This run uses the IHP SG13G2 PDK with a modified .lib file. The gates' delay, capacitance and power values were changed, so the results differ from those of the original IHP SG13G2. The other PDK files (.lef, .gds, wire RC) are unchanged.

<file path="config.mk">
export PLATFORM = ihp-sg13g2
export DESIGN_NAME = rom_port_arbiter
export DESIGN_NICKNAME = d
export VERILOG_FILES = /design/src/rtl/rom_port_arbiter.sv
export SDC_FILE = /design/constraint.sdc
export NUM_CORES = 1
export LEC_CHECK = 0
export ABC_AREA = 0
export BUFFER_PORTS_ARGS = -buffer_cell sg13g2_buf_4
export CAP_MARGIN = 10
export CELL_PAD_IN_SITES_DETAIL_PLACEMENT = 0
export CELL_PAD_IN_SITES_GLOBAL_PLACEMENT = 1
export CORE_ASPECT_RATIO = 1.5
export CORE_UTILIZATION = 35
export CTS_BUF_LIST = sg13g2_buf_8
export DETAILED_ROUTE_END_ITERATION = 8
export GPL_ROUTABILITY_DRIVEN = 0
export LIB_FILES = /design/modified/sg13g2_stdcell_typ_1p20V_25C.lib
export PLACE_DENSITY = 0.92
export SYNTH_ARGS = -nofsm -noshare
export SYNTH_HDL_FRONTEND = slang
export SYNTH_SLANG_ARGS = --single-unit
</file>
<file path="constraint.sdc">
create_clock -name clk -period 4.3 [get_ports clk]
set_clock_uncertainty 0.15 [all_clocks]
set_input_delay 0.215 -clock clk [delete_from_list [all_inputs] [get_ports clk]]
set_output_delay 0.215 -clock clk [all_outputs]
set_load 0.02 [all_outputs]
</file>
<file path="src/rtl/rom_port_arbiter.sv">
// rom_port_arbiter: shares one combinational, byte-addressed instruction ROM
// between the fetch stage (IF) and a data-side constant-pool read port (LD).
// Each cycle it grants at most one access, drives a word-aligned ROM address,
// and registers the response. LD responses get RISC-V size/sign extraction.
//
// Ports
//   clk, rst                 clock, synchronous active-high reset
//   if_req/if_addr           fetch request (held until if_gnt) and byte address
//   if_gnt                   fetch accepted this cycle (combinational)
//   if_rvalid/rdata/err      registered fetch response
//   ld_req/ld_addr/ld_funct3 data read request, byte address, load type
//   ld_gnt                   data request accepted this cycle (combinational)
//   ld_rvalid/rdata/err      registered, extracted and extended load response
//   rom_a / rom_rd           word-aligned ROM address / little-endian ROM word
module rom_port_arbiter #(
    parameter int unsigned               ADDRESS_WIDTH = 32,
    parameter int unsigned               DATA_WIDTH    = 32,
    parameter logic [ADDRESS_WIDTH-1:0]  ROM_BASE      = 32'hBFC00000,
    parameter logic [ADDRESS_WIDTH-1:0]  ROM_SIZE      = 32'h00001000,
    parameter int unsigned               MAX_LD_STREAK = 3
) (
    input  logic                     clk,
    input  logic                     rst,
    input  logic                     if_req,
    input  logic [ADDRESS_WIDTH-1:0] if_addr,
    output logic                     if_gnt,
    output logic                     if_rvalid,
    output logic [DATA_WIDTH-1:0]    if_rdata,
    output logic                     if_err,
    input  logic                     ld_req,
    input  logic [ADDRESS_WIDTH-1:0] ld_addr,
    input  logic [2:0]               ld_funct3,
    output logic                     ld_gnt,
    output logic                     ld_rvalid,
    output logic [DATA_WIDTH-1:0]    ld_rdata,
    output logic                     ld_err,
    output logic [ADDRESS_WIDTH-1:0] rom_a,
    input  logic [DATA_WIDTH-1:0]    rom_rd
);

    localparam int unsigned STREAK_W = (MAX_LD_STREAK < 1) ? 1 : $clog2(MAX_LD_STREAK + 1);
    localparam logic [STREAK_W-1:0] STREAK_MAX = STREAK_W'(MAX_LD_STREAK);
    // Last legal word address; parameters guarantee no overflow.
    localparam logic [ADDRESS_WIDTH-1:0] ROM_LAST = ROM_BASE + ROM_SIZE - ADDRESS_WIDTH'(4);

    localparam logic [2:0] F3_LB  = 3'b000;
    localparam logic [2:0] F3_LH  = 3'b001;
    localparam logic [2:0] F3_LW  = 3'b010;
    localparam logic [2:0] F3_LBU = 3'b100;
    localparam logic [2:0] F3_LHU = 3'b101;

    logic [STREAK_W-1:0]      r_streak;
    logic                     r_if_rvalid;
    logic [DATA_WIDTH-1:0]    r_if_rdata;
    logic                     r_if_err;
    logic                     r_ld_rvalid;
    logic [DATA_WIDTH-1:0]    r_ld_rdata;
    logic                     r_ld_err;

    logic                     w_if_starved;
    logic                     w_sel_ld;
    logic                     w_if_gnt;
    logic                     w_ld_gnt;
    logic [ADDRESS_WIDTH-1:0] w_if_word;
    logic [ADDRESS_WIDTH-1:0] w_ld_word;
    logic                     w_if_fault;
    logic                     w_ld_fault;
    logic [7:0]               w_byte;
    logic [15:0]              w_half;
    logic [DATA_WIDTH-1:0]    w_ld_data;

    // Arbitration: LD has priority until IF has waited through MAX_LD_STREAK LD grants.
    always_comb begin
        w_if_starved = if_req && (r_streak == STREAK_MAX);
        w_sel_ld     = ld_req && !w_if_starved;
        w_ld_gnt     = !rst && w_sel_ld;
        w_if_gnt     = !rst && if_req && !w_sel_ld;
    end

    assign w_if_word = {if_addr[ADDRESS_WIDTH-1:2], 2'b00};
    assign w_ld_word = {ld_addr[ADDRESS_WIDTH-1:2], 2'b00};
    assign rom_a     = w_sel_ld ? w_ld_word : w_if_word;
    assign if_gnt    = w_if_gnt;
    assign ld_gnt    = w_ld_gnt;

    // Fault detection for both requesters.
    always_comb begin
        w_if_fault = (if_addr[1:0] != 2'b00) || (w_if_word < ROM_BASE) || (w_if_word > ROM_LAST);
        w_ld_fault = (w_ld_word < ROM_BASE) || (w_ld_word > ROM_LAST);
        case (ld_funct3)
            F3_LB, F3_LBU: ;
            F3_LH, F3_LHU: if (ld_addr[0]) w_ld_fault = 1'b1;
            F3_LW:         if (ld_addr[1:0] != 2'b00) w_ld_fault = 1'b1;
            default:       w_ld_fault = 1'b1;
        endcase
    end

    // LD lane extraction and extension.
    always_comb begin
        w_byte    = rom_rd[7:0];
        w_half    = ld_addr[1] ? rom_rd[31:16] : rom_rd[15:0];
        w_ld_data = rom_rd;
        case (ld_addr[1:0])
            2'd0: w_byte = rom_rd[7:0];
            2'd1: w_byte = rom_rd[15:8];
            2'd2: w_byte = rom_rd[23:16];
            2'd3: w_byte = rom_rd[31:24];
            default: w_byte = rom_rd[7:0];
        endcase
        case (ld_funct3)
            F3_LB:   w_ld_data = {{(DATA_WIDTH-8){w_byte[7]}}, w_byte};
            F3_LBU:  w_ld_data = {{(DATA_WIDTH-8){1'b0}}, w_byte};
            F3_LH:   w_ld_data = {{(DATA_WIDTH-16){w_half[15]}}, w_half};
            F3_LHU:  w_ld_data = {{(DATA_WIDTH-16){1'b0}}, w_half};
            default: w_ld_data = rom_rd;
        endcase
    end

    // Response registers and LD streak counter.
    always_ff @(posedge clk) begin
        if (rst) begin
            r_streak    <= '0;
            r_if_rvalid <= 1'b0;
            r_if_rdata  <= '0;
            r_if_err    <= 1'b0;
            r_ld_rvalid <= 1'b0;
            r_ld_rdata  <= '0;
            r_ld_err    <= 1'b0;
        end else begin
            r_if_rvalid <= w_if_gnt;
            r_ld_rvalid <= w_ld_gnt;
            if (w_if_gnt) begin
                r_if_err   <= w_if_fault;
                r_if_rdata <= w_if_fault ? '0 : rom_rd;
            end
            if (w_ld_gnt) begin
                r_ld_err   <= w_ld_fault;
                r_ld_rdata <= w_ld_fault ? '0 : w_ld_data;
            end
            if (!if_req || w_if_gnt) begin
                r_streak <= '0;
            end else if (w_ld_gnt && (r_streak != STREAK_MAX)) begin
                r_streak <= r_streak + STREAK_W'(1);
            end
        end
    end

    assign if_rvalid = r_if_rvalid;
    assign if_rdata  = r_if_rdata;
    assign if_err    = r_if_err;
    assign ld_rvalid = r_ld_rvalid;
    assign ld_rdata  = r_ld_rdata;
    assign ld_err    = r_ld_err;

endmodule

</file>
<file path="ihp-sg13g2_excerpts/config.mk">
# From ihp-sg13g2/config.mk (excerpt)
# The design's config.mk overrides what is set with ?=.
export DONT_USE_CELLS += \
sg13g2_lgcp_1 \
sg13g2_sighold \
sg13g2_slgcp_1 \
sg13g2_dfrbp_2
export IO_PLACER_V ?= Metal2
export IO_PLACER_H ?= Metal3
export MIN_ROUTING_LAYER    ?= Metal2
export MAX_ROUTING_LAYER    ?= Metal5
</file>
<file path="ihp-sg13g2_excerpts/tech.lef">
# From ihp-sg13g2/lef/sg13g2_tech.lef (excerpt)
LAYER Metal1
  TYPE ROUTING ;
  DIRECTION HORIZONTAL ;
  PITCH 0.42 ;
  WIDTH 0.16 ;
END Metal1
LAYER Metal2
  TYPE ROUTING ;
  DIRECTION VERTICAL ;
  PITCH 0.48 ;
  WIDTH 0.20 ;
END Metal2
LAYER Metal3
  TYPE ROUTING ;
  DIRECTION HORIZONTAL ;
  PITCH 0.42 ;
  WIDTH 0.20 ;
END Metal3
LAYER Metal4
  TYPE ROUTING ;
  DIRECTION VERTICAL ;
  PITCH 0.48 ;
  WIDTH 0.20 ;
END Metal4
LAYER Metal5
  TYPE ROUTING ;
  DIRECTION HORIZONTAL ;
  PITCH 0.42 ;
  WIDTH 0.20 ;
END Metal5
# From ihp-sg13g2/lef/sg13g2_stdcell.lef (excerpt)
SITE CoreSite
  CLASS CORE ;
  SIZE 0.48 BY 3.78 ;
END CoreSite
</file>
<file path="ihp-sg13g2_excerpts/setRC.tcl">
# From ihp-sg13g2/setRC.tcl (excerpt)
# kohm/um and pF/um, for estimates until the routed wires are extracted.
set_layer_rc -layer Metal2 -resistance 2.53519E-03 -capacitance 1.69121E-04
set_layer_rc -layer Metal3 -resistance 1.54329E-03 -capacitance 1.82832E-04
set_layer_rc -layer Metal4 -resistance 6.31424E-04 -capacitance 1.66454E-04
set_layer_rc -layer Metal5 -resistance 6.84051E-04 -capacitance 8.57431E-05
set_wire_rc -signal -resistance 2.07259E-03 -capacitance 1.73072E-04
set_wire_rc -clock -resistance 2.48603E-03 -capacitance 1.44812E-04
</file>
<file path="ihp-sg13g2_excerpts/modified/cells.lib">
/* modified .lib: these are not the original PDK's values */
/* Excerpt of the modified library that the flow read. Cells: for some kinds of gate, the type with
   the most instances after synthesis (run 1). It also covers part of the worst setup path after
   synthesis (run 1). Some of that path's arcs have their delay table, with only the index points
   near the path's slews and loads. Where several tables fit an arc's edges, the slowest sets its
   delay; tables that set no delay on this path are left out. Further tables are examples, with
   their first few index points only. Other cells, attributes and tables are omitted. */
/* /design/modified/sg13g2_stdcell_typ_1p20V_25C.lib (modified) */
library (sg13g2_stdcell_typ_1p20V_25C) {
  delay_model : table_lookup;
  capacitive_load_unit (1,pf);
  leakage_power_unit : "1pW";
  time_unit : "1ns";
  voltage_unit : "1V";
  input_threshold_pct_fall : 50;
  input_threshold_pct_rise : 50;
  nom_voltage : 1.2;
  output_threshold_pct_fall : 50;
  output_threshold_pct_rise : 50;
  slew_lower_threshold_pct_fall : 20;
  slew_lower_threshold_pct_rise : 20;
  slew_upper_threshold_pct_fall : 80;
  slew_upper_threshold_pct_rise : 80;
  power_lut_template (POWER_7x7ds1) {
    variable_1 : input_transition_time;
    variable_2 : total_output_net_capacitance;
  }
  lu_table_template (TIMING_DELAY_7x7ds1) {
    variable_1 : input_net_transition;
    variable_2 : total_output_net_capacitance;
  }
  power_lut_template (passive_POWER_7x1ds1) {
    variable_1 : input_transition_time;
  }
  cell (sg13g2_a21o_1) {
    area : 12.7008;
    pin (X) {
      direction : "output";
      function : "((A1*A2)+B1)";
      timing () {
        related_pin : "A2";
        timing_sense : positive_unate;
        timing_type : combinational;
        when : "!B1";
        cell_fall (TIMING_DELAY_7x7ds1) {
          index_1 ("0.0186, 0.0966");
          index_2 ("0.001, 0.0234");
          values ( \
            "0.156863, 0.257451", \
            "0.205614, 0.30723" \
          );
        }
      }
    }
    pin (A1) {
      direction : "input";
      capacitance : 0.0034785;
    }
    pin (A2) {
      direction : "input";
      capacitance : 0.0035934;
    }
    pin (B1) {
      direction : "input";
      capacitance : 0.00336849;
    }
  }
  cell (sg13g2_a22oi_1) {
    area : 10.8486;
    cell_leakage_power : 338.831;
    pin (Y) {
      direction : "output";
      function : "!((A1*A2)+(B1*B2))";
      timing () {
        related_pin : "A2";
        timing_sense : negative_unate;
        timing_type : combinational;
        when : "(A1 * B1)";
        cell_fall (TIMING_DELAY_7x7ds1) {
          index_1 ("0.0186, 0.0966, 0.174");
          index_2 ("0.001, 0.0234, 0.039");
          values ( \
            "0.0754764, 0.223629, 0.323787", \
            "0.122571, 0.281867, 0.382652", \
            "0.15461, 0.332817, 0.437288" \
          );
        }
      }
    }
    pin (A1) {
      direction : "input";
      capacitance : 0.00397262;
    }
    pin (A2) {
      direction : "input";
      capacitance : 0.00396248;
    }
    pin (B1) {
      direction : "input";
      capacitance : 0.00388847;
    }
    pin (B2) {
      direction : "input";
      capacitance : 0.0038597;
    }
  }
  cell (sg13g2_and2_1) {
    area : 9.072;
    cell_leakage_power : 346.777;
    pin (X) {
      direction : "output";
      function : "(A*B)";
      timing () {
        related_pin : "A";
        timing_sense : positive_unate;
        timing_type : combinational;
        cell_rise (TIMING_DELAY_7x7ds1) {
          index_1 ("0.0186, 0.0966");
          index_2 ("0.001, 0.0234, 0.039");
          values ( \
            "0.10475, 0.21343, 0.28248", \
            "0.15561, 0.265827, 0.334758" \
          );
        }
      }
    }
    pin (A) {
      direction : "input";
      capacitance : 0.00287309;
    }
    pin (B) {
      direction : "input";
      capacitance : 0.00286582;
    }
  }
  cell (sg13g2_buf_1) {
    area : 7.2576;
    cell_leakage_power : 207.396;
    pin (X) {
      direction : "output";
      function : "A";
    }
    pin (A) {
      direction : "input";
      capacitance : 0.00287451;
    }
  }
  cell (sg13g2_buf_8) {
    area : 23.5872;
    pin (X) {
      direction : "output";
      function : "A";
      timing () {
        related_pin : "A";
        timing_sense : positive_unate;
        timing_type : combinational;
        cell_rise (TIMING_DELAY_7x7ds1) {
          index_1 ("0.0966, 0.174, 0.3294");
          index_2 ("0.001, 0.1872");
          values ( \
            "0.105857, 0.189495", \
            "0.133652, 0.219509", \
            "0.173844, 0.264744" \
          );
        }
      }
    }
    pin (A) {
      direction : "input";
      capacitance : 0.0108785;
    }
  }
  cell (sg13g2_dfrbpq_1) {
    area : 48.9888;
    cell_leakage_power : 750.459;
    pin (Q) {
      direction : "output";
      function : "IQ";
      timing () {
        related_pin : "CLK";
        timing_sense : non_unate;
        timing_type : rising_edge;
        cell_rise (TIMING_DELAY_7x7ds1) {
          index_1 ("0.0186, 0.0966, 0.174");
          index_2 ("0.001, 0.0234");
          values ( \
            "0.254789, 0.361136", \
            "0.316029, 0.423314", \
            "0.35787, 0.464957" \
          );
        }
      }
    }
    pin (CLK) {
      direction : "input";
      capacitance : 0.00282507;
      internal_power () {
        rise_power (passive_POWER_7x1ds1) {
          index_1 ("0.0186, 0.0966");
          values ( \
            "0.0123724, 0.0119398" \
          );
        }
      }
    }
    pin (D) {
      direction : "input";
      capacitance : 0.00144801;
    }
    pin (RESET_B) {
      direction : "input";
      capacitance : 0.00518839;
    }
    ff (IQ,IQN) {
      clear : "RESET_B'";
      clocked_on : "CLK";
      next_state : "D";
    }
  }
  cell (sg13g2_inv_1) {
    area : 5.4432;
    cell_leakage_power : 82.5342;
    pin (Y) {
      direction : "output";
      function : "!(A)";
      timing () {
        related_pin : "A";
        timing_sense : negative_unate;
        timing_type : combinational;
        cell_rise (TIMING_DELAY_7x7ds1) {
          index_1 ("0.0186, 0.0966, 0.174");
          index_2 ("0.001, 0.0234");
          values ( \
            "0.0183026, 0.0755582", \
            "0.0354517, 0.113367", \
            "0.0440188, 0.143317" \
          );
        }
      }
    }
    pin (A) {
      direction : "input";
      capacitance : 0.0029248;
    }
  }
  cell (sg13g2_mux2_1) {
    area : 18.144;
    cell_leakage_power : 359.655;
    pin (X) {
      direction : "output";
      function : "(!S*A0)+(S*A1)";
      timing () {
        related_pin : "A0";
        timing_sense : positive_unate;
        timing_type : combinational;
        cell_rise (TIMING_DELAY_7x7ds1) {
          index_1 ("0.0186, 0.0966");
          index_2 ("0.001, 0.0234, 0.039");
          values ( \
            "0.0707639, 0.134018, 0.173778", \
            "0.102573, 0.166126, 0.205972" \
          );
        }
      }
      internal_power () {
        related_pin : "S";
        rise_power (POWER_7x7ds1) {
          index_1 ("0.0186, 0.0966, 0.174");
          index_2 ("0.001, 0.0234");
          values ( \
            "0.0084414, 0.00879535", \
            "0.00835645, 0.00869246", \
            "0.00832743, 0.0085976" \
          );
        }
      }
    }
    pin (A0) {
      direction : "input";
      capacitance : 0.00380935;
    }
    pin (A1) {
      direction : "input";
      capacitance : 0.00395192;
    }
    pin (S) {
      direction : "input";
      capacitance : 0.00691892;
    }
  }
  cell (sg13g2_nand2_1) {
    area : 7.2576;
    cell_leakage_power : 177.928;
    pin (Y) {
      direction : "output";
      function : "!(A*B)";
      timing () {
        related_pin : "A";
        timing_sense : negative_unate;
        timing_type : combinational;
        cell_fall (TIMING_DELAY_7x7ds1) {
          index_1 ("0.0966, 0.174");
          index_2 ("0.001, 0.0234");
          values ( \
            "0.0703985, 0.220247", \
            "0.0874777, 0.267593" \
          );
        }
      }
    }
    pin (A) {
      direction : "input";
      capacitance : 0.00378057;
    }
    pin (B) {
      direction : "input";
      capacitance : 0.00390134;
    }
  }
  cell (sg13g2_nor2_1) {
    area : 7.2576;
    cell_leakage_power : 162.53;
    pin (Y) {
      direction : "output";
      function : "!(A+B)";
      timing () {
        related_pin : "B";
        timing_sense : negative_unate;
        timing_type : combinational;
        cell_rise (TIMING_DELAY_7x7ds1) {
          index_1 ("0.0186, 0.0966, 0.174, 0.3294");
          index_2 ("0.001, 0.0234");
          values ( \
            "0.0567099, 0.268614", \
            "0.0933093, 0.325101", \
            "0.113079, 0.378318", \
            "0.140059, 0.471786" \
          );
        }
      }
      internal_power () {
        related_pin : "B";
        rise_power (POWER_7x7ds1) {
          index_1 ("0.0186, 0.0966, 0.174");
          index_2 ("0.001, 0.0234, 0.039");
          values ( \
            "0.00249055, 0.00295639, 0.00295918", \
            "0.00239755, 0.00267397, 0.00271358", \
            "0.00256935, 0.00264931, 0.00267054" \
          );
        }
      }
    }
    pin (A) {
      direction : "input";
      capacitance : 0.00288865;
    }
    pin (B) {
      direction : "input";
      capacitance : 0.00277311;
    }
  }
  cell (sg13g2_o21ai_1) {
    area : 9.072;
    cell_leakage_power : 176.03;
    pin (Y) {
      direction : "output";
      function : "!((A1+A2)*B1)";
      timing () {
        related_pin : "A1";
        timing_sense : negative_unate;
        timing_type : combinational;
        cell_rise (TIMING_DELAY_7x7ds1) {
          index_1 ("0.0186, 0.0966, 0.174");
          index_2 ("0.001, 0.0234");
          values ( \
            "0.0855571, 0.286243", \
            "0.122046, 0.327721", \
            "0.145772, 0.363219" \
          );
        }
      }
    }
    pin (A1) {
      direction : "input";
      capacitance : 0.00323669;
    }
    pin (A2) {
      direction : "input";
      capacitance : 0.00320698;
    }
    pin (B1) {
      direction : "input";
      capacitance : 0.00308124;
    }
  }
  cell (sg13g2_or2_1) {
    area : 9.072;
    cell_leakage_power : 261.961;
    pin (X) {
      direction : "output";
      function : "(A+B)";
      timing () {
        related_pin : "A";
        timing_sense : positive_unate;
        timing_type : combinational;
        cell_rise (TIMING_DELAY_7x7ds1) {
          index_1 ("0.0186, 0.0966, 0.174");
          index_2 ("0.001, 0.0234");
          values ( \
            "0.069331, 0.150479", \
            "0.115042, 0.196834", \
            "0.144521, 0.227383" \
          );
        }
      }
    }
    pin (A) {
      direction : "input";
      capacitance : 0.00303656;
    }
    pin (B) {
      direction : "input";
      capacitance : 0.00282546;
    }
  }
  cell (sg13g2_tiehi) {
    area : 7.2576;
    cell_leakage_power : 114.39;
    pin (L_HI) {
      direction : "output";
      function : "1";
    }
  }
}
</file>
Results with the modified .lib:
==> Yosys cells after proc, flatten, opt, wreduce, memory -nomap -nowiden <==
Index checks and enable logic that the tools add are counted.
W data, S select, Z words.
{ "op_classes": {"n_addsub": 1, "order_cmp": 4, "n_eq_ne": 9, "n_mux": 9, "n_reduce_logical": 21} }
{ "op_table": {"columns": ["cell", "n"], "rows": [
  ["$pmux W32 S4", 1],
  ["$mux W32", 3],
  ["$gt A32 B32 Y1 const B", 2],
  ["$lt A32 B32 Y1 const B", 2],
  ["$pmux W8 S4", 1],
  ["$mux W16", 1],
  ["$eq A2 B2 Y1 const B", 3],
  ["$eq A3 B3 Y1 const B", 2],
  ["$logic_and A1 B1 Y1", 6],
  ["$reduce_or A2 Y1", 3],
  ["$logic_not A1 Y1", 4],
  ["$logic_or A1 B1 Y1", 4],
  ["$reduce_bool A2 Y1", 2],
  ["$eq A3 B1 Y1 const B", 1],
  ["$eq A3 B2 Y1 const B", 1],
  ["$logic_not A3 Y1", 1],
  ["$pmux W1 S3", 1],
  ["$add A2 B1 Y2 const B", 1],
  ["$eq A2 B1 Y1 const B", 1],
  ["$logic_not A2 Y1", 1],
  ["$mux W1", 2],
  ["$ne A2 B2 Y1 const B", 1]
]} }
{ "word_totals": {"regBits": 70, "inputBits": 103, "wordCells": 51} }

==> Depth between registers and ports, before layout <==
Gate-level depths: netlist (run 1).
{ "depth": {"ltp_word": 8, "ltp_mapped": 7, "mapped_depth_nobuf": 5} }

==> Least setup slack after synthesis (run 1) <==
Ideal clock, no wire load.
{ "synth_timing": {"kind": "flip-flop to flip-flop", "start": "reg r_streak[0]", "end": "reg r_if_rdata[0], in the netlist if_rdata[0]", "arrival_ns": 1.427, "required_time_ns": 3.930, "slack_ns": 2.502, "path_stages_with_launch": 8, "n_path_buf": 2, "cell_sequence": "dfrbpq_1 > nand2_1 > a21o_1 > nor4_2 > buf_2 > buf_8 > a22oi_1 > nor2_1"} }
{ "synth_via": {"elab_chain_cells": 6} }
{ "synth_lines": {"columns": ["element", "line", "text"], "rows": [
  ["start, declared", "52", "logic [STREAK_W-1:0] r_streak;"],
  ["start signal, assigned", "143", "r_streak <= r_streak + STREAK_W'(1);"],
  ["$eq A2 B2 Y1", "74", "w_if_starved = if_req && (r_streak == STREAK_MAX);"],
  ["$logic_and A1 B1 Y1", "74", null],
  ["$logic_not A1 Y1", "75", "w_sel_ld = ld_req && !w_if_starved;"],
  ["$logic_and A1 B1 Y1", "75", null],
  ["$logic_not A1 Y1", "77", "w_if_gnt = !rst && if_req && !w_sel_ld;"],
  ["$logic_and A1 B1 Y1", "77", null],
  ["end signal, assigned", "134", "r_if_rdata <= w_if_fault ? '0 : rom_rd;"],
  ["end, declared", "54", "logic [DATA_WIDTH-1:0] r_if_rdata;"]
]} }
No other way between the ends.
A chain may end at the register's enable or synchronous reset.

==> Final worst setup path (run 1) <==
{ "layout_timing": {"start": "in rst", "end": "reg r_if_rdata[24], in the netlist if_rdata[24]"} }
{ "layout_via": {"elab_chain_cells": 3} }
{ "layout_lines": {"columns": ["element", "line", "text"], "rows": [
  ["start, declared", "23", "input logic rst,"],
  ["$logic_not A1 Y1", "77", null],
  ["$logic_and A1 B1 Y1 (2 in a row)", "77", null]
]} }
Several ways; a longest one is shown, not always the timed one.

==> Cells and area after synthesis (run 1), for the excerpt's cell types <==
{ "synth_cell_usage": {"columns": ["lib_cell", "n", "total_area_um2"], "rows": [
  ["dfrbpq_1", 70, 3429.2],
  ["nor2_1", 48, 348.4],
  ["nand2_1", 38, 275.8],
  ["o21ai_1", 37, 335.7],
  ["a22oi_1", 32, 347.2],
  ["mux2_1", 30, 544.3],
  ["buf_1", 19, 137.9],
  ["a21o_1", 10, 127.0],
  ["inv_1", 4, 21.8],
  ["buf_8", 3, 70.8],
  ["and2_1", 3, 27.2],
  ["or2_1", 1, 9.1],
  ["tiehi", 1, 7.3],
  ["other types (16)", 96, 1056.0],
  ["all cells", 392, 6737.5]
]} }

==> Worst setup path after synthesis (run 1), arc by arc <==
Ideal clock, no wire load.
{ "synth_launch": {"kind": "flip-flop to flip-flop", "launch_clk_at_ns": 0.0000} }
{ "synth_arcs": {"columns": ["lib_cell", "pins", "edge_in_out", "input_slew_ns", "output_load_pF", "arc_delay_ns"], "rows": [
  ["dfrbpq_1", "CLK to Q", "rise to rise", 0.0000, 0.0138, 0.3008],
  ["nand2_1", "A to Y", "rise to fall", 0.1081, 0.0035, 0.0904],
  ["a21o_1", "A2 to X", "fall to fall", 0.0651, 0.0152, 0.2500],
  ["nor4_2", "A to Y", "fall to rise", 0.0982, 0.0034, 0.2421],
  ["buf_2", "A to X", "rise to rise", 0.1658, 0.0453, 0.2094],
  ["buf_8", "A to X", "rise to rise", 0.1160, 0.0403, 0.1306],
  ["a22oi_1", "A2 to Y", "rise to fall", 0.0423, 0.0027, 0.1013],
  ["nor2_1", "B to Y", "fall to rise", 0.1142, 0.0014, 0.1025]
]} }
{ "synth_capture": {"arrival_ns": 1.4271, "required_time_ns": 3.9295, "slack_ns": 2.5024} }

Results with the modified .lib:
==> metrics, run 1 <==
outcome finished with violations; failing checks fanout limit; GRT busiest layer Metal2; relative slew slack 76.3%; hold wc startpoint if_req; Clock transition at path regs 30 ps; dpl cell area 0.0101 mm²; global-route wire length before repair 31100 µm; post_cts resized 0; final core utilization 56.7%; worst flop-to-flop path startpoint r_streak[0]; clk buf depth 2; Setup CP Type in -> reg; Pleak 1140 nW; Top FF cell, synth dfrbpq_1; row cnt 44; drt wl/cell 30.6 µm; core area 0.0188 mm²; main area contributors after synthesis dfrbpq_1 51%, mux2_1 8.1%, nor2_1 5.2%, a22oi_1 5.2%, o21ai_1 5.0%; Gate Count Post-Synth 392; Hold Fails Final Rpt 0; peak fanout along the critical path 8; Initial Util 35.9%; CTS Sinks 70; post-synth top area share 50.9%; CP startpoint kind input port; Synth Cell Area 0.00674 mm²; DR pass1 iterations 4; WHS 63.6 ps; area leader, netlist dfrbpq_1; Post CTS Setup Buffer Count 0; Die H 205 µm; Avg Inst Size Synth 17.2 µm²; Total Power 1.67 mW; hold crit path type in -> reg; Tmin final 2640 ps; largest net degree at the start of global routing 17; Metal4 Track Usage GR 0.179%; worst-margin pin slew 593 ps; Die ar. 0.0304 mm²; drt drc 0; sequential-to-total area share from yosys stat 50.9%; CTS Hold Bufs 2; Synth Warn # 1; layout cell share with drive strength beyond 1 32.7%; Unique masters post-synth 29; diode count 0; I/O Buffers 202; Clock Tree Root buf_8; grt ovf 0; final period utilization 61.4%; final worst setup slack 1660 ps; Placed Instances 671; Routed WL 21500 µm; Place WS 1770 ps; Total Routing Usage GR 9.49%; endpoint type of the worst setup path register; Yosys reg bits 70; initial antenna violation count 0; io pins 205; drt via density 5.53; Tap Count 0; max cap viols 0; Worst EP arrival 2550 ps; worst hold stages 3; Fill cells 1035; fmax 379 MHz; vias in the first global route 3931; Die W 148 µm; hpwl dp 18800 µm; Metal3 usage 14.1%; P per Cell Area 158 mW/mm²; DR vias 3873; Area growth syn-to-layout 57.8%; Metal2 Usage GRT 24.8%; worst skew pair latency 280 ps; Num CTS Buffers 17; antenna violation net count after detailed routing 0; data required time of the critical path 4210 ps; layout net count 795; max-fanout violation count 1; post-route insts no fill 700; R2R depth 7; H-Tree Depth 4; Finished Cell Area 0.0106 mm²; Starting DRT DRC Count 169; Final Max Tran Viols 0; TNS Setup 0 ps; crit path from rst; peak supply drop 0.00201 V; RSZ-0062 raised after global routing false; CTS tree done; count of final setup violators 0
-- layer usage --
metal	wire (µm)	vias up	part of all wire, %
Metal4	734	0	3.4
Metal5	0	-	0
Metal2	11200	1788	52
Metal3	9540	78	44
Metal1	-	2007	-
-- logic make-up (layout without fill, tap and decap cells) --
family / after synthesis / after routing / synth area share (%)
flip-flops: 70 / 70 / 50.9
multiplexers: 31 / 31 / 8.38
AND/OR/NAND/NOR: 131 / 131 / 16.2
buffers and inverters: 36 / 274 / 5.09
other: 2 / 72 / 0.215
AO/OA/AOI/OAI: 122 / 122 / 19.3
-- final timing paths --
| kind | to | slack (ps) |
|---|---|---|
| min | r_streak[0] | 60 |
| min reg2reg | ld_rdata[24] | 330 |
| max | if_rdata[24] | 1660 |
| max reg2reg | if_rdata[24] | 1790 |
-- power breakdown --
group	total [mW]	internal (mW)	switching, mW
logic	0.199	0.0971	0.101
clock network	0.486	0.287	0.198
registers	0.990	0.988	0.00108
total	1.67	1.37	0.301
-- synth_stat cells (2+ instances only) --
library cell and count:
nand2b_1 2, nand2_1 38, a21oi_1 25, a21oi_2 2, a22oi_1 32, nand3_1 3
buf_4 4, nor2b_1 20, nor3_1 4, inv_1 4, a21o_1 10, nor4_2 3
nand4_1 6, o21ai_1 37, mux2_1 30, a221oi_1 16, buf_2 6, buf_1 19
and2_1 3, buf_8 3, nor2_1 48, dfrbpq_1 70
-- placed cells by master, fill, tap and decap left out --
cell type	instances
or2_1	1
buf_4	202
a21oi_2	2
dlygate4sd3_1	2
a221oi_1	16
tielo	2
nand2_1	38
a22oi_1	32
buf_2	1
nor4_2	3
nand3_1	3
nor3_1	4
nand2b_1	2
nor2_1	48
a21o_1	10
nor2_2	1
nor2b_1	20
inv_1	14
buf_8	17
mux2_2	1
o21ai_1	37
dfrbpq_1	70
nand2_2	1
mux2_1	30
tiehi	70
buf_1	38
and2_1	3
a21oi_1	25
nor2b_2	1
nand4_1	6
-- critical path, cell delays in order --
cell and delay [ps]:
dlygate4sd3_1 420, buf_4 110, nand2b_1 130, a21o_1 290
nor4_2 510, buf_2 290, buf_1 260, a22oi_1 210
nor2_1 120
-- registers in the layout, indices dropped and copies added (netlist names) --
register	flops
if_err	1
r_streak	2
ld_rvalid	1
ld_rdata	32
if_rdata	32
if_rvalid	1
ld_err	1
-- cell type report --
| type | count | area [µm²] | share of cell area, % |
|---|---|---|---|
| Sequential cell | 70 | 3430 | 32.3 |
| Timing Repair Buffer | 243 | 3250 | 30.6 |
| Multi-Input combinational cell | 284 | 2950 | 27.8 |
| Tie cell | 72 | 523 | 4.92 |
| Clock buffer | 17 | 401 | 3.77 |
| Clock inverter | 10 | 54.4 | 0.512 |
| Inverter | 4 | 21.8 | 0.205 |
No activity file was read; power rests on OpenSTA's default activity.
==> run 2, diff against run 1 <==
--- a/config.mk
+++ b/config.mk
@@ -5,7 +5,7 @@
 export SDC_FILE = /design/constraint.sdc
 export NUM_CORES = 1
 export LEC_CHECK = 0
-export ABC_AREA = 0
+export ABC_AREA = 1
 export BUFFER_PORTS_ARGS = -buffer_cell sg13g2_buf_4
 export CAP_MARGIN = 10
 export CELL_PAD_IN_SITES_DETAIL_PLACEMENT = 0
@@ -16,7 +16,7 @@
 export DETAILED_ROUTE_END_ITERATION = 8
 export GPL_ROUTABILITY_DRIVEN = 0
 export LIB_FILES = /design/modified/sg13g2_stdcell_typ_1p20V_25C.lib
-export PLACE_DENSITY = 0.92
+export PLACE_DENSITY = 0.9
 export SYNTH_ARGS = -nofsm -noshare
 export SYNTH_HDL_FRONTEND = slang
 export SYNTH_SLANG_ARGS = --single-unit
==> constraint.sdc (replaced) <==
create_clock -name clk -period 2.7 [get_ports clk]
set_clock_uncertainty 0.15 [all_clocks]
set_input_delay 0.135 -clock clk [delete_from_list [all_inputs] [get_ports clk]]
set_output_delay 0.135 -clock clk [all_outputs]
set_load 0.02 [all_outputs]
Results with the modified .lib:
==> metrics, run 2 <==
main combinational cell family by area after synthesis simple AND/OR/NAND/NOR gates; Tmin final 2520 ps; peak supply drop 0.00451 V (+120%); hold crit path type in -> reg; hpwl dp 20800 µm (+11%); diode count 0 (unchanged); Finished Cell Area 0.0124 mm² (+17%); Synth Cell Area 0.00854 mm² (+27%); clk buf depth 2 (unchanged); Routed WL 23800 µm (+11%); RSZ-0062 raised after global routing false; data required time of the critical path 2410 ps (-1800 ps); final period utilization 93.3%; max cap viols 0 (unchanged); post-synthesis compound-gate area fraction 7.22% (-12 points); Tap Count 0 (unchanged); Synth Warn # 1 (unchanged); Yosys reg bits 70 (unchanged); clock network fraction of total power 28.9% (about the same); drt wl/cell 23.9 µm (-22%); endpoint type of the worst setup path output port; Setup CP Type in -> out; sequential-to-total area share from yosys stat 40.2% (-11 points); core area 0.0240 mm² (+28%); Metal4 WL 784 µm (+6.8%); initial antenna violation count 0 (unchanged); main area contributors after synthesis dfrbpq_1 40%, nand2_1 22%, inv_1 7.2%, o21ai_1 6.8%, mux2_1 6.2%; Fill cells 1494 (+44%); TNS Setup 0 ps (unchanged); top cells by count, synth 261 x nand2_1, 113 x inv_1, 70 x dfrbpq_1, 64 x o21ai_1, 38 x nand3_1; P per Cell Area 219 mW/mm² (+39%); layout net count 1093 (+37%); Final Max Tran Viols 0 (unchanged); crit path from if_req; antenna violation net count after detailed routing 0 (unchanged); fmax 397 MHz; row cnt 50 (+14%); largest net degree at the start of global routing 17 (unchanged); Hold Fails Final Rpt 0 (unchanged); Total Routing Usage GR 8.81% (-0.68 points); Clock transition at path regs 30 ps (about the same); vias in the first global route 4934 (+26%); combinational group share of total power 13.1% (+1.2 points); Post CTS Setup Buffer Count 0 (unchanged); Area growth syn-to-layout 45.3%; hold wc startpoint rst; drt via density 4.89 (-12%); power share of the sequential group 58.1% (-1.0 points); DR vias 4885 (+26%); Cell Int Power 2.20 mW (+60%); routed wl Metal3 11100 µm (+16%); worst-margin pin slew 528 ps (-65.5 ps); Simple-Gate Fraction of Synth Area 33.3% (+17 points); wire length on Metal2 12000 µm (+7.2%); Pleak 1530 nW (+35%); Die H 226 µm (+10%); failing checks fanout limit; CP startpoint kind input port; area leader, netlist dfrbpq_1; Initial Util 35.5% (-0.39 points); sequential cell area 0.00343 mm² (unchanged); layout cell share with drive strength beyond 1 26.3% (-6.5 points); Avg Inst Size Synth 12.4 µm² (-28%); Multi-input gate area 0.00399 mm² (+35%); count of final setup violators 0 (unchanged); CTS Sinks 70 (unchanged); global-route wire length before repair 35400 µm (+14%); post-synth top area share 40.2% (-11 points); Starting DRT DRC Count 277 (+64%); Worst EP arrival 2230 ps (-320 ps); I/O Buffers 202 (unchanged); outcome finished with violations; commonest non-fill, non-tap cell in the layout nand2_1; Die W 163 µm (+9.6%); worst flop-to-flop path startpoint r_streak[0]; Total Power 2.71 mW (+62%); post-synthesis xor/xnor area fraction 0% (unchanged); H-Tree Depth 4 (unchanged); drt drc 0 (unchanged); io pins 205 (unchanged); grt ovf 0 (unchanged); Die ar. 0.0368 mm² (+21%); dpl cell area 0.0119 mm² (+18%); peak fanout along the critical path 8 (unchanged); Psw 515 µW (+71%); max-fanout violation count 1 (unchanged); mux cell area share after synthesis 6.16% (-2.2 points); CTS tree done; relative slew slack 78.9% (+2.6 points); Net Sw Frac 19.0% (+1.0 points); Top FF cell, synth dfrbpq_1; Gate Count Post-Synth 687 (+75%); top-count cell post-synth nand2_1; Num CTS Buffers 17 (unchanged); DR pass1 iterations 4 (unchanged); Clock Tree Root buf_8; commonest non-fill, non-tap cells in the layout 261 x nand2_1, 203 x buf_4, 123 x inv_1; worst skew pair latency 280 ps (about the same); Unique masters post-synth 27 (-6.9%)
==> run 2: changes by cell type after synthesis, moves of 7 or more <==
cell	change
a22oi_1	-32
nor2_1	-34
inv_1	+109
nor2b_1	-14
nand2_2	+7
a21oi_1	-21
a221oi_1	-16
a21o_1	-10
nand3_1	+35
nor2_2	+13
o21ai_1	+27
nand2_1	+223
buf_4	+7
==> run 2: metrics by stage <==
stage               instances  setup slack [ps]  hold slack, ps  util [%]
floorplan                 757               949             154         -
global placement          970               492             260      49.7
detailed placement        970               444             265      49.7
CTS                       998               171            16.0      51.6
global route              998              43.5            22.2      51.6
finish                    998               180            23.9      51.6
==> run 2: final timing paths <==
path	cells after the start	endpoint	slack, ps
worst min-delay path	4	ld_err	20
worst max register to register	10	ld_rdata[18]	440
worst max-delay path	10	rom_a[14]	180
worst min register to register	2	r_streak[0]	350
==> run 2: what timing repair did <==
item	CTS	global route
hold buffers	1	0
gates resized for setup	0	0
hold endpoints to repair	2	0
endpoints found under the setup margin	0	0
==> run 2: cells by family after synthesis <==
logic type / Yosys count
compound gates: 68
buf+inv: 158
flops: 70
mux: 29
other cells: 2
simple gates: 360
==> run 2: worst max-delay path, cell delays in order <==
cell and delay [ps]:
dlygate4sd3_1 420, buf_4 100, nand3_1 60, nand2_1 340, buf_2 240, buf_2 160
buf_1 170, buf_1 230, o21ai_1 190, buf_4 180
==> run 2: per-layer routing <==
layer	global-route usage [%]	up-vias	share of wire, %
Metal1	-	2678	-
Metal4	0.159	0	3.3
Metal2	22.4	2117	50
Metal5	0	-	0
Metal3	13.6	90	46
==> run 2: layout make-up <==
| cell class | instances | area share (%) |
|---|---|---|
| Multi-Input combinational cell | 457 | 32.1 |
| Sequential cell | 70 | 27.6 |
| Timing Repair Buffer | 251 | 26.7 |
| Inverter | 121 | 5.66 |
| Tie cell | 72 | 4.21 |
| Clock buffer | 17 | 3.23 |
| Clock inverter | 10 | 0.439 |
==> run 2: power groups by stage <==
stage	clock network, mW	logic, mW	registers (mW)
2_1_floorplan	0	0.170	1.59
3_3_place_gp	0	0.350	1.59
3_5_place_dp	0	0.352	1.59
4_1_cts	0.797	0.354	1.58
5_1_grt	0.842	0.383	1.57
6_report	0.784	0.355	1.58
==> run 3, diff against run 2 <==
==> constraint.sdc (replaced) <==
create_clock -name clk -period 2.8 [get_ports clk]
set_clock_uncertainty 0.15 [all_clocks]
set_input_delay 0.14 -clock clk [delete_from_list [all_inputs] [get_ports clk]]
set_output_delay 0.14 -clock clk [all_outputs]
set_load 0.02 [all_outputs]
Results with the modified .lib:
==> metrics, run 3 (synthesis gave the netlist of run 2 again) <==
Area growth syn-to-layout 45.3% (about the same); Worst EP arrival 2320 ps (+90 ps); wire length on Metal2 11900 µm (-0.92%); worst skew pair latency 280 ps (about the same); row cnt 50 (unchanged); Clock transition at path regs 30 ps (about the same); R2R setup slack 460 ps (+20 ps); Pleak 1530 nW (-0.47%); clk buf depth 2 (unchanged); CTS tree done; failing checks fanout limit; outcome finished with violations; drt wl/cell 23.7 µm (-0.85%); fmax 384 MHz; Num CTS Buffers 17 (unchanged); Clock Tree Root buf_8; core area 0.0240 mm² (unchanged); worst-margin pin slew 543 ps (+14.8 ps); routed wl Metal3 11100 µm (+0.14%); Die W 163 µm (unchanged); drt drc 0 (unchanged); max-fanout violation count 1 (unchanged); Setup CP Type in -> out; TNS Setup 0 ps (unchanged); hold crit path type in -> reg; Final Max Tran Viols 0 (unchanged); final period utilization 93.1%; commonest non-fill, non-tap cells in the layout 261 x nand2_1, 202 x buf_4, 123 x inv_1; hpwl dp 20600 µm (-0.69%); peak fanout along the critical path 8 (unchanged); DR vias 4853 (-0.66%); grt ovf 0 (unchanged); Hold Fails Final Rpt 0 (unchanged); count of final setup violators 0 (unchanged); layout net count 1094 (+0.091%); vias in the first global route 4963 (+0.59%); max cap viols 0 (unchanged); CP startpoint kind input port; Routed WL 23700 µm (-0.75%); initial antenna violation count 0 (unchanged); antenna violation net count after detailed routing 0 (unchanged); DR pass1 iterations 4 (unchanged); Tmin final 2610 ps; Metal4 WL 699 µm (-11%); largest net degree at the start of global routing 17 (unchanged); io pins 205 (unchanged); Total Routing Usage GR 8.76% (-0.051 points); data required time of the critical path 2510 ps (+100 ps); global-route wire length before repair 35200 µm (-0.45%); H-Tree Depth 4 (unchanged); RSZ-0062 raised after global routing false; CTS Sinks 70 (unchanged); relative slew slack 78.4% (-0.59 points); drt via density 4.86 (-0.75%); P per Cell Area 211 mW/mm² (-3.7%); Die ar. 0.0368 mm² (unchanged); Tap Count 0 (unchanged); peak supply drop 0.00855 V (+90%); Initial Util 35.5% (unchanged); commonest non-fill, non-tap cell in the layout nand2_1; Die H 226 µm (unchanged); endpoint type of the worst setup path output port; Total Power 2.61 mW (-3.7%); I/O Buffers 202 (unchanged); diode count 0 (unchanged); Starting DRT DRC Count 254 (-8.3%); layout cell share with drive strength beyond 1 25.7% (-0.53 points)
[run 3: stage by stage]
stage / cell area [µm²] / setup WS, ps / util (%) / hold WS, ps / cells
2_1_floorplan: 9050 / 1050 / - / 159 / 757
3_3_place_gp: 11900 / 525 / 49.6 / 265 / 970
3_5_place_dp: 11900 / 465 / 49.6 / 272 / 970
4_1_cts: 12400 / 172 / 51.6 / 16.8 / 999
5_1_grt: 12400 / 3.73 / 51.6 / 17.4 / 999
6_report: 12400 / 195 / 51.6 / 40.2 / 999
[run 3: critical path, stage by stage]
cell,delay (ps)
dlygate4sd3_1,410
buf_4,120
nand3_1,110
nand2_1,280
buf_1,230
buf_1,230
buf_1,260
buf_1,250
mux2_1,190
buf_4,100
[run 3: layout make-up]
cell class                 instances  area [µm²]
fill                            1501       11600
multi-input combinational        457        3990
sequential                        70        3430
timing repair buffer             252        3320
inverter                         121         702
tie                               72         523
clock buffer                      17         401
clock inverter                    10        54.4
[run 3: power by group]
group	internal, mW	switching (mW)
logic	0.160	0.180
clock network	0.441	0.311
registers	1.52	0.00156
[run 3: final timing paths]
check / cells after the start / startpoint / end
hold / removal: 5 / rom_rd[10] / if_rdata[10]
setup reg to reg: 10 / r_streak[0] / ld_rdata[18]
setup / recovery: 10 / if_req / rom_a[4]
hold reg to reg: 2 / r_streak[0] / r_streak[1]
[run 3: layer usage]
metal   vias to the layer above  share of wire (%)  GRT usage (%)
Metal1                     2682                  -              -
Metal2                     2103                 50           21.5
Metal3                       66                 47           14.1
Metal4                        2                3.0          0.184
Metal5                        -                  0              0
[run 3: timing repair]
item / in CTS / in global routing
resized for setup: 0 / 0
hold endpoints to repair: 3 / 0
hold buffers: 2 / 0
setup buffers: 0 / 0
endpoints found under the setup margin: 0 / 0
